$ cat src/rtl/servo_bank_controller.sv
// Multi-channel 50 Hz servo PWM bank driven by PS/2 set-2 scan codes, with per-frame double-buffered positions.
// Optional macro SERVO_SLEW_EN limits how far each shadow position may move per frame.
module servo_bank_controller #(
  parameter int CHANNELS = 4,
  parameter int CLK_HZ   = 25000000,
  parameter int MIN_US   = 1000,
  parameter int MAX_US   = 2000,
  parameter int FRAME_US = 20000,
  parameter int STEP_US  = 10,
  parameter int SLEW_US  = 20
) (
  input  logic                clk,
  input  logic                reset,
  input  logic [7:0]          scan,
  input  logic                scan_valid,
  output logic [CHANNELS-1:0] servo_pwm,
  output logic [2:0]          sel_ch,
  output logic                frame_start
);

  localparam int SPAN = MAX_US - MIN_US;
  localparam int CTR  = SPAN / 2;
  localparam int DIV  = CLK_HZ / 1000000;
  localparam int PW   = (SPAN > 0) ? $clog2(SPAN + 1) : 1;
  localparam int DW   = (DIV > 1) ? $clog2(DIV) : 1;
  localparam int UW   = (FRAME_US > 1) ? $clog2(FRAME_US) : 1;

  localparam logic [31:0]   SPAN_U = 32'(SPAN);
  localparam logic [31:0]   STEP_U = 32'(STEP_US);
  localparam logic [31:0]   SLEW_U = 32'(SLEW_US);
  localparam logic [31:0]   MIN_U  = 32'(MIN_US);
  localparam logic [31:0]   CH_U   = 32'(CHANNELS);
  localparam logic [PW-1:0] CTR_P  = PW'(CTR);

  typedef enum logic [1:0] {ST_IDLE, ST_BREAK, ST_EXT} dec_state_t;

  function automatic logic [PW-1:0] sat_inc(input logic [PW-1:0] p);
    logic [31:0] s;
    s = 32'(p) + STEP_U;
    return (s > SPAN_U) ? PW'(SPAN_U) : PW'(s);
  endfunction

  function automatic logic [PW-1:0] sat_dec(input logic [PW-1:0] p);
    return (32'(p) >= STEP_U) ? PW'(32'(p) - STEP_U) : '0;
  endfunction

  function automatic logic [PW-1:0] slew_step(input logic [PW-1:0] sh, input logic [PW-1:0] cmd);
    logic [31:0] s;
    logic [31:0] c;
    s = 32'(sh);
    c = 32'(cmd);
    if (c > s) return (c - s <= SLEW_U) ? cmd : PW'(s + SLEW_U);
    else       return (s - c <= SLEW_U) ? cmd : PW'(s - SLEW_U);
  endfunction

  dec_state_t          state_q, state_d;
  logic [DW-1:0]       presc_q, presc_d;
  logic [UW-1:0]       us_cnt_q, us_cnt_d;
  logic [2:0]          sel_ch_q, sel_ch_d;
  logic [PW-1:0]       pos_cmd_q [CHANNELS];
  logic [PW-1:0]       pos_cmd_d [CHANNELS];
  logic [PW-1:0]       pos_sh_q  [CHANNELS];
  logic [PW-1:0]       pos_sh_d  [CHANNELS];
  logic [CHANNELS-1:0] pwm_q, pwm_d;
  logic                frame_start_q;

  logic       us_tick, wrap;
  logic       dig_hit, sel_ld;
  logic [2:0] dig_idx;
  logic       cmd_inc, cmd_dec, cmd_ctr;

  assign us_tick = (presc_q == DW'(DIV - 1));
  assign wrap    = us_tick && (us_cnt_q == UW'(FRAME_US - 1));
  assign presc_d = us_tick ? '0 : presc_q + DW'(1);
  assign us_cnt_d = !us_tick ? us_cnt_q : (wrap ? '0 : us_cnt_q + UW'(1));

  // Digits beyond the last channel are treated like any unmapped key.
  assign sel_ld   = dig_hit && (32'(dig_idx) < CH_U);
  assign sel_ch_d = sel_ld ? dig_idx : sel_ch_q;

  always_ff @(posedge clk or negedge reset) begin
    if (!reset) state_q <= ST_IDLE;
    else        state_q <= state_d;
  end

  always_comb begin
    state_d = state_q;
    if (scan_valid) begin
      case (state_q)
        ST_IDLE: begin
          if (scan == 8'hF0)      state_d = ST_BREAK;
          else if (scan == 8'hE0) state_d = ST_EXT;
        end
        ST_BREAK: state_d = ST_IDLE;
        ST_EXT:   state_d = (scan == 8'hF0) ? ST_BREAK : ST_IDLE;
        default:  state_d = ST_IDLE;
      endcase
    end
  end

  always_comb begin
    dig_hit = 1'b0;
    dig_idx = '0;
    cmd_inc = 1'b0;
    cmd_dec = 1'b0;
    cmd_ctr = 1'b0;
    if (scan_valid) begin
      case (state_q)
        ST_IDLE: begin
          case (scan)
            8'h16: begin dig_hit = 1'b1; dig_idx = 3'd0; end
            8'h1E: begin dig_hit = 1'b1; dig_idx = 3'd1; end
            8'h26: begin dig_hit = 1'b1; dig_idx = 3'd2; end
            8'h25: begin dig_hit = 1'b1; dig_idx = 3'd3; end
            8'h2E: begin dig_hit = 1'b1; dig_idx = 3'd4; end
            8'h36: begin dig_hit = 1'b1; dig_idx = 3'd5; end
            8'h3D: begin dig_hit = 1'b1; dig_idx = 3'd6; end
            8'h3E: begin dig_hit = 1'b1; dig_idx = 3'd7; end
            8'h1C: cmd_dec = 1'b1;
            8'h23: cmd_inc = 1'b1;
            8'h21: cmd_ctr = 1'b1;
            default: ;
          endcase
        end
        ST_EXT: begin
          case (scan)
            8'h6B: cmd_dec = 1'b1;
            8'h74: cmd_inc = 1'b1;
            8'h75: cmd_ctr = 1'b1;
            default: ;
          endcase
        end
        default: ;
      endcase
    end
  end

  // Shadow loads from the pre-command value, so a command landing on the wrap waits a frame.
  always_comb begin
    for (int i = 0; i < CHANNELS; i++) begin
      pos_cmd_d[i] = pos_cmd_q[i];
      if (sel_ch_q == 3'(i)) begin
        if (cmd_inc)      pos_cmd_d[i] = sat_inc(pos_cmd_q[i]);
        else if (cmd_dec) pos_cmd_d[i] = sat_dec(pos_cmd_q[i]);
        else if (cmd_ctr) pos_cmd_d[i] = CTR_P;
      end
      pos_sh_d[i] = pos_sh_q[i];
      if (wrap) begin
`ifdef SERVO_SLEW_EN
        pos_sh_d[i] = slew_step(pos_sh_q[i], pos_cmd_q[i]);
`else
        pos_sh_d[i] = pos_cmd_q[i];
`endif
      end
      pwm_d[i] = (32'(us_cnt_q) < MIN_U + 32'(pos_sh_q[i]));
    end
  end

  always_ff @(posedge clk or negedge reset) begin
    if (!reset) begin
      presc_q       <= '0;
      us_cnt_q      <= '0;
      sel_ch_q      <= '0;
      pwm_q         <= '0;
      frame_start_q <= 1'b0;
      for (int i = 0; i < CHANNELS; i++) begin
        pos_cmd_q[i] <= CTR_P;
        pos_sh_q[i]  <= CTR_P;
      end
    end else begin
      presc_q       <= presc_d;
      us_cnt_q      <= us_cnt_d;
      sel_ch_q      <= sel_ch_d;
      pwm_q         <= pwm_d;
      frame_start_q <= wrap;
      for (int i = 0; i < CHANNELS; i++) begin
        pos_cmd_q[i] <= pos_cmd_d[i];
        pos_sh_q[i]  <= pos_sh_d[i];
      end
    end
  end

  assign servo_pwm   = pwm_q;
  assign sel_ch      = sel_ch_q;
  assign frame_start = frame_start_q;

endmodule

$ cat config.mk
export PLATFORM = ihp-sg13g2
export DESIGN_NAME = servo_bank_controller
export DESIGN_NICKNAME = d
export VERILOG_FILES = /design/src/rtl/servo_bank_controller.sv
export SDC_FILE = /design/constraint.sdc
export NUM_CORES = 1
export LEC_CHECK = 0
export ABC_CLOCK_PERIOD_IN_PS = 1600
export BUFFER_PORTS_ARGS = -buffer_cell sg13g2_buf_2
export CELL_PAD_IN_SITES_DETAIL_PLACEMENT = 0
export CELL_PAD_IN_SITES_GLOBAL_PLACEMENT = 2
export CORE_MARGIN = 17
export CORE_UTILIZATION = 33
export DETAILED_ROUTE_END_ITERATION = 7
export PLACE_DENSITY_LB_ADDON = 0.1
export SYNTH_ARGS = -nofsm -noshare
export SYNTH_HDL_FRONTEND = slang
export SYNTH_SLANG_ARGS = --single-unit
export TNS_END_PERCENT = 100
$ cat constraint.sdc
create_clock -name clk -period 1.6 [get_ports clk]
set_input_delay 0.16 -clock clk [delete_from_list [all_inputs] [get_ports clk]]
set_output_delay 0.16 -clock clk [all_outputs]
set_load 0.05 [all_outputs]
==> metrics.md, run 1 <==
| Metric | Value |
|---|---|
| Status | `complete, but fails checks` |
| Failing checks | `max-fanout violations` |
| FF-to-FF setup slack | `100 ps` |
| Syn Std Cell Area | `13160 µm²` |
| Crit path buf inv count | `2` |
| Share of cells above drive strength 1 | `0.08342` |
| Clk network pwr share | `0.396` |
| Critical Path, Cell by Cell | `nor2b_2 -> a22oi_1 -> or4_1 -> a21oi_2 -> nand3_1 -> buf_4 -> buf_2 -> o21ai_1 -> o21ai_1` |
| Routed length per instance | `between 20 and 30 µm` |
| Vias in the first global route | `slightly below 7000` |
| Grt ovf | `0` |
| Placed cell areas | `13470 µm²` |
| Total Power | `0.005817 W` |
| Max-fanout violation count | `1` |
| Placer Congestion | `approximately 0.48` |
| Worst r2r src | `state_q[1]$_DFFE_PN0P_` |
| CP peak stage delay | `between 200 and 300 ps` |
| FMAX | `668.3 MHz` |
| Switching Fraction | `0.1472` |
| Slowest-stage cell, CP | `or4_1` |
| Maxcap violations | `0` |
| Area grow syn2layout | `9.901%` |
| Delay-heaviest family, CP | `simple AND/OR/NAND/NOR gates` |
| Cell variety after synth | `35` |
| Initial antenna violation count | `0` |
| Crit-path max FO | `8` |
| Hold_ws | `49.86 ps` |
| Clock Latency Late Sink | `300 ps` |
| Port bufs | `18` |
| CTS Buf Count | `17` |
| DRC violations left | `0` |
| Cells after Synth | `947` |
| Worst Setup SP | `state_q[1]$_DFFE_PN0P_` |
| Row count | `52` |
| End point of the critical path | `pos_cmd_q[38]$_DFFE_PN1P_` |
| Sw Pwr | `0.0008564 W` |
| Die area | `54610 µm²` |
| TAP cells | `0` |
| Critical Path RT | `1780 ps` |
| Leak | `1603 nW` |
| Die X | `233.7 µm` |
| Avg Cell Area, Syn | `roughly 14 µm²` |
| Root Driver | `buf_8` |
| Worst VDD drop | `0.008013 V` |
| Number of vias per cell | `6.667` |
| Detail Placement HPWL | `roughly 22000 µm` |
| Max-slew headroom | `0.8951` |
| Initial Util | `0.3361` |
| Final Util | `0.3693` |
| Final instance area | `about 14000 µm²` |
| Final setup margin | `103.8 ps` |
| CTS sink cnt | `102` |
| Final Hold Fails | `0` |
| CP endpoint kind | `register` |
| Fin crit share | `0.9351` |
| Core Region | `39150 µm²` |
| Most frequent cells in the layout | `o21ai_1, dfrbpq_1, buf_1` |
| Largest net degree at the start of global routing | `17` |
| Final Net Count | `1022` |
| Reg clk slew, reported paths | `approximately 30 ps` |
| Worst slew pin tran | `between 200 and 300 ps` |
| Clock skew | `9.761 ps` |
| Chip height | `233.7 µm` |
| Crit start category | `register` |
| Worst hold path class | `in -> reg` |
| Reg2Reg Depth | `9` |
| CP arrival | `1680 ps` |
| Pre-CTS setup slack | `-61.14 ps` |
| Final min period | `1496 ps` |
| I/O pins | `19` |
| H-tree depth | `4` |
| GRT Overall Usage | `0.06887` |
| DR vias | `6794` |
| Cell Pwr Density | `roughly 400 nW/µm²` |
| Register area share after synthesis | `0.3798` |
| Most common cell after layout, fill and taps aside | `o21ai_1` |
| Ant diodes | `0` |
| First-pass GRT wire length | `between 40000 and 50000 µm` |
| CTS tree | `done` |
| Filler Cell Count | `2550` |
| Synth Net Count | `about 960` |
| Worst path depth | `9` |
| Flop and latch count out of synthesis | `102` |
| CTS Buffer Depth | `2` |
| Worst R2R End | `pos_cmd_q[38]$_DFFE_PN1P_` |
| Final ANT Viol Nets | `0` |
| Comb pwr share | `0.018` |
| Seq pwr share | `0.586` |
| Initial drt markers | `560` |
| Max-slew violation count | `0` |
| CP Class | `reg -> reg` |
| Synthesis warning total | `1` |
| Internal | `0.004959 W` |
| Final-report setup violation count | `0` |
| Detailed Routing Iterations Pass 1 | `5` |
| DRT Wirelength | `27530 µm` |
| Most frequent CP cell | `o21ai_1` |
## timing repair
action	4_1_cts	5_1_grt
pin swaps	1	9
setup buffers	1	9
endpoints found under the hold margin	2	0
hold buffers	1	0
endpoints found under the setup margin	4	38
resized for setup	2	16
## sequential cells by signal, summed over array words and instances, names as in the netlist
name,flops
frame_start,1
pos_cmd_q,36
pos_sh_q,36
presc_q,5
sel_ch,3
servo_pwm,4
state_q,2
us_cnt_q,15
## per-stage QoR
step	setup TNS [ps]	instances
2_1_floorplan	0	947
3_3_place_gp	0	980
3_5_place_dp	-90.52	981
4_1_cts	0	1010
5_1_grt	-55.22	1019
6_report	0	1019
## Yosys cell counts (all sizes together)
| cell | count | area (µm²) |
|---|---|---|
| a21oi | 68 | 622.3 |
| mux2 | 41 | 743.9 |
| nand3b | 10 | 127.0 |
| xnor2 | 19 | 275.8 |
| nand4 | 14 | 152.4 |
| and2 | 31 | 283.0 |
| nor2 | 66 | 482.6 |
| nor4 | 13 | 174.2 |
| buf | 101 | 867.3 |
| xor2 | 12 | 174.2 |
| nand3 | 51 | 462.7 |
| nand2b | 28 | 254.0 |
| inv | 46 | 250.4 |
| or2 | 5 | 45.36 |
| nor2b | 21 | 194.1 |
| o21ai | 116 | 1052 |
| and3 | 9 | 114.3 |
| a21o | 12 | 152.4 |
| nor3 | 27 | 244.9 |
| a22oi | 29 | 314.6 |
| or4 | 11 | 159.7 |
| nand2 | 90 | 664.1 |
| dfrbpq | 102 | 4997 |
| and4 | 6 | 87.09 |
| or3 | 8 | 101.6 |
| a221oi | 11 | 159.7 |
## cells by family (layout without fill, tap and decap cells)
logic type / after synthesis / after routing / synth area share
xor+xnor: 31 / 31 / 0.03420
compound gates: 236 / 236 / 0.1749
simple gates: 390 / 390 / 0.2696
buf+inv: 147 / 219 / 0.08495
flops: 102 / 102 / 0.3798
mux: 41 / 41 / 0.05654
## worst register-to-register path, stage by stage, from the launching register on
cell	delay (ps)
dfrbpq_2	210
nor2b_2	140
a22oi_1	100
or4_1	250
a21oi_2	160
nand3_1	120
buf_4	120
buf_2	120
o21ai_1	110
o21ai_1	60
## how the worst min path moves through the flow
stage / from / endpoint / cells after the start
2_1_floorplan: scan_valid / state_q[1]$_DFFE_PN0P_ / 1
3_3_place_gp: us_cnt_q[0]$_DFFE_PN0P_ / us_cnt_q[0]$_DFFE_PN0P_ / 1
3_5_place_dp: us_cnt_q[0]$_DFFE_PN0P_ / us_cnt_q[0]$_DFFE_PN0P_ / 1
4_1_cts: scan[6] / state_q[0]$_DFFE_PN0P_ / 3
5_1_grt: scan[6] / state_q[1]$_DFFE_PN0P_ / 3
6_report: scan[6] / state_q[0]$_DFFE_PN0P_ / 3
## layer usage
layer,share of wire,track usage,up-vias,wire length [µm]
Metal2,0.52,0.1679,3154,14260
Metal5,0,0,-,0
Metal1,-,-,3477,-
Metal4,0.033,0.003265,0,909
Metal3,0.45,0.1106,163,12360
## final cells by class
cell class,instances,area (µm²),area share
Multi-Input combinational cell,698,7089,0.4902
Sequential cell,102,4999,0.3457
Timing Repair Buffer,146,1319,0.09122
Clock buffer,17,749.3,0.05182
Inverter,46,250.4,0.01731
Clock inverter,10,54.43,0.003764
## power by group through the flow
stage / logic, W / clock network, W / registers (W)
final: 0.000103 / 0.00230 / 0.00341
after global routing: 0.000115 / 0.00245 / 0.00341
after CTS: 0.000102 / 0.00235 / 0.00341
after detailed placement: 0.0000998 / 0 / 0.00344
after global placement: 0.0000985 / 0 / 0.00344
after floorplan: 0.0000352 / 0 / 0.00344
(Power assumes the default switching activity.)
==> run 2: changes to the inputs <==
--- a/config.mk
+++ b/config.mk
@@ -7,12 +7,9 @@
 export LEC_CHECK = 0
 export ABC_CLOCK_PERIOD_IN_PS = 1600
 export BUFFER_PORTS_ARGS = -buffer_cell sg13g2_buf_2
-export CELL_PAD_IN_SITES_DETAIL_PLACEMENT = 0
-export CELL_PAD_IN_SITES_GLOBAL_PLACEMENT = 2
 export CORE_MARGIN = 17
 export CORE_UTILIZATION = 33
 export DETAILED_ROUTE_END_ITERATION = 7
-export PLACE_DENSITY_LB_ADDON = 0.1
 export SYNTH_ARGS = -nofsm -noshare
 export SYNTH_HDL_FRONTEND = slang
 export SYNTH_SLANG_ARGS = --single-unit
==> run 2 against run 1 <==
The flow still finishes with violations (max-fanout violations). Clock-buffer cell count unchanged. Setup slack got worse by 37 ps. Global-route usage decreased by 1.0 points. Critical path depth increased by 1. Cell count decreased by 1.7%. Maximum frequency decreased by 2.4%. Flip-flop and latch count unchanged. Worst hold slack improved by 12 ps. Via count decreased by 3.4%. First-iteration DRC count decreased by 39%. Critical endpoint is now pos_cmd_q[12]$_DFFE_PN1P_. Highest routed layer unchanged.
==> metrics.md, run 2 (synthesis gave the netlist of run 1 again) <==
| Metric | Value |
|---|---|
| Vias in the first global route | `6456` |
| Max-slew headroom | `0.8936` |
| Final ANT Viol Nets | `0` |
| Area grow syn2layout | `8.453%` |
| DRC violations left | `0` |
| Core Region | `39150 µm²` |
| CTS Buffer Depth | `2` |
| Max-slew violation count | `0` |
| Die area | `roughly 55000 µm²` |
| Worst Setup SP | `state_q[1]$_DFFE_PN0P_` |
| Most common cell after layout, fill and taps aside | `o21ai_1` |
| Pre-CTS setup slack | `~27 ps` |
| CTS Buf Count | `17` |
| Leak | `~1600 nW` |
| Final-report setup violation count | `0` |
| FMAX | `652.3 MHz` |
| Placer Congestion | `0.4746` |
| I/O pins | `19` |
| Largest regs | `pos_cmd_q x36, pos_sh_q x36, us_cnt_q x15` |
| Hold Startpoint | `scan[6]` |
| Clock skew | `~9.6 ps` |
| Crit-path max FO | `7` |
| Routed length per instance | `24.07 µm` |
| RSZ-0062 raised after global routing | `true` |
| Fin crit share | `0.9581` |
| Initial drt markers | `343` |
| DRT Wirelength | `24120 µm` |
| Failing checks | `max-fanout violations` |
| Crit path buf inv count | `3` |
| Max-fanout violation count | `1` |
| Final Hold Fails | `0` |
| H-tree depth | `4` |
| Final instance area | `14270 µm²` |
| Die X | `233.7 µm` |
| Largest net degree at the start of global routing | `17` |
| WL Metal2 | `11830 µm` |
| Grt ovf | `0` |
| Filler Cell Count | `about 2500` |
| First-pass GRT wire length | `38910 µm` |
| Share of cells above drive strength 1 | `0.07984` |
| Metal3 Track Usage GR | `0.1023` |
| Final min period | `between 1500 and 2000 ps` |
| Clock Latency Late Sink | `300 ps` |
| CP arrival | `between 1500 and 2000 ps` |
| Final Net Count | `1005` |
| GR Layer Usage Metal4 | `0` |
| CTS tree | `done` |
| Chip height | `233.7 µm` |
| Worst hold path class | `in -> reg` |
| Initial Util | `0.3361` |
| Port bufs | `18` |
| Most frequent cells in the layout | `o21ai_1, dfrbpq_1, nand2_1` |
| TAP cells | `0` |
| Detail Placement HPWL | `18460 µm` |
| Cell Pwr Density | `roughly 410 nW/µm²` |
| CP endpoint kind | `register` |
| DR vias | `6563` |
| Maxcap violations | `0` |
| Worst slew pin tran | `266.8 ps` |
| Critical Path RT | `1780 ps` |
| Number of vias per cell | `6.550` |
| Status | `complete, but fails checks` |
| Reg clk slew, reported paths | `~30 ps` |
| Root Driver | `buf_8` |
| Worst r2r src | `state_q[1]$_DFFE_PN0P_` |
| Final setup margin | `67.00 ps` |
| Hold_ws | `61.65 ps` |
| CP Class | `reg -> reg` |
| Setup_tns | `0 ps` |
| CP peak stage delay | `~210 ps` |
| GRT Overall Usage | `0.05866` |
| Row count | `52` |
| Ant diodes | `0` |
| Wire length on Metal3 | `11670 µm` |
| Critical Path, Cell by Cell | `nor2b_2 -> a22oi_1 -> buf_1 -> nor4_1 -> buf_2 -> buf_1 -> and2_2 -> a22oi_1 -> o21ai_1 -> o21ai_1` |
| Delay-heaviest family, CP | `simple AND/OR/NAND/NOR gates` |
| Slowest-stage cell, CP | `dfrbpq_2` |
| Metal2 usage | `0.1354` |
| Crit start category | `register` |
| Metal4 WL | `630 µm` |
| Detailed Routing Iterations Pass 1 | `5` |
| CTS sink cnt | `102` |
| Global route hottest layer | `Metal2` |
| Worst VDD drop | `0.008245 V` |
| Placed cell areas | `13290 µm²` |
| Initial antenna violation count | `0` |
run 2: cell types whose count changed in the layout (fill, tap and decap cells not counted), sizes merged:
cell / delta
buf: -17
run 2: layout make-up:
type / instances / area, µm² / area share
clock buffers: 17 / 749.3 / 0.05251
clock inverters: 10 / 54.43 / 0.003814
inverters: 46 / 250.4 / 0.01755
multi-input cells: 698 / 7071 / 0.4955
flip-flops and latches: 102 / 5000 / 0.3504
repair buffers: 129 / 1145 / 0.08023
run 2: repair_timing:
item                                   4_1_cts  5_1_grt
setup buffers                                0       12
endpoints found under the hold margin        2        0
gates resized for setup                      0       14
setup endpoints to repair                    0       35
hold buffers                                 1        0
run 2: worst reg2reg max path: cells and delay by family (launching register included):
family / cells / stage delay [ps]
compound gates: 4 / 370
flops: 1 / 210
buf+inv: 3 / 370
simple gates: 3 / 470
run 2: worst paths after layout:
kind / endpoint / slack [ps] / cells past startpoint
worst max-delay path: pos_cmd_q[12]$_DFFE_PN1P_ / 70 / 10
worst min-delay path: state_q[0]$_DFFE_PN0P_ / 60 / 3
worst max register to register: pos_cmd_q[12]$_DFFE_PN1P_ / 70 / 10
worst min register to register: us_cnt_q[0]$_DFFE_PN0P_ / 290 / 1
max in group asynchronous: pos_sh_q[25]$_DFFE_PN1P_ / 950 / 3
min in group asynchronous: pos_cmd_q[14]$_DFFE_PN1P_ / 260 / 2
run 2: through the flow:
step / utilization / total power (W) / std cells
after detailed placement: 0.3395 / 0.003537 / 962
after floorplan: - / 0.003479 / 947
after CTS: 0.3605 / 0.005851 / 990
final: 0.3645 / 0.005817 / 1002
after global placement: 0.3395 / 0.003536 / 962
after global routing: 0.3645 / 0.005953 / 1002
run 2: where the power goes:
part           switching [W]  internal [W]
sequential       0.000000792       0.00341
combinational      0.0000662     0.0000322
clock               0.000792       0.00152
total               0.000858       0.00496
run 2: layer usage:
layer	share of wire	vias up
Metal5	0	-
Metal4	0.026	0
Metal3	0.48	128
Metal2	0.49	2990
Metal1	-	3445
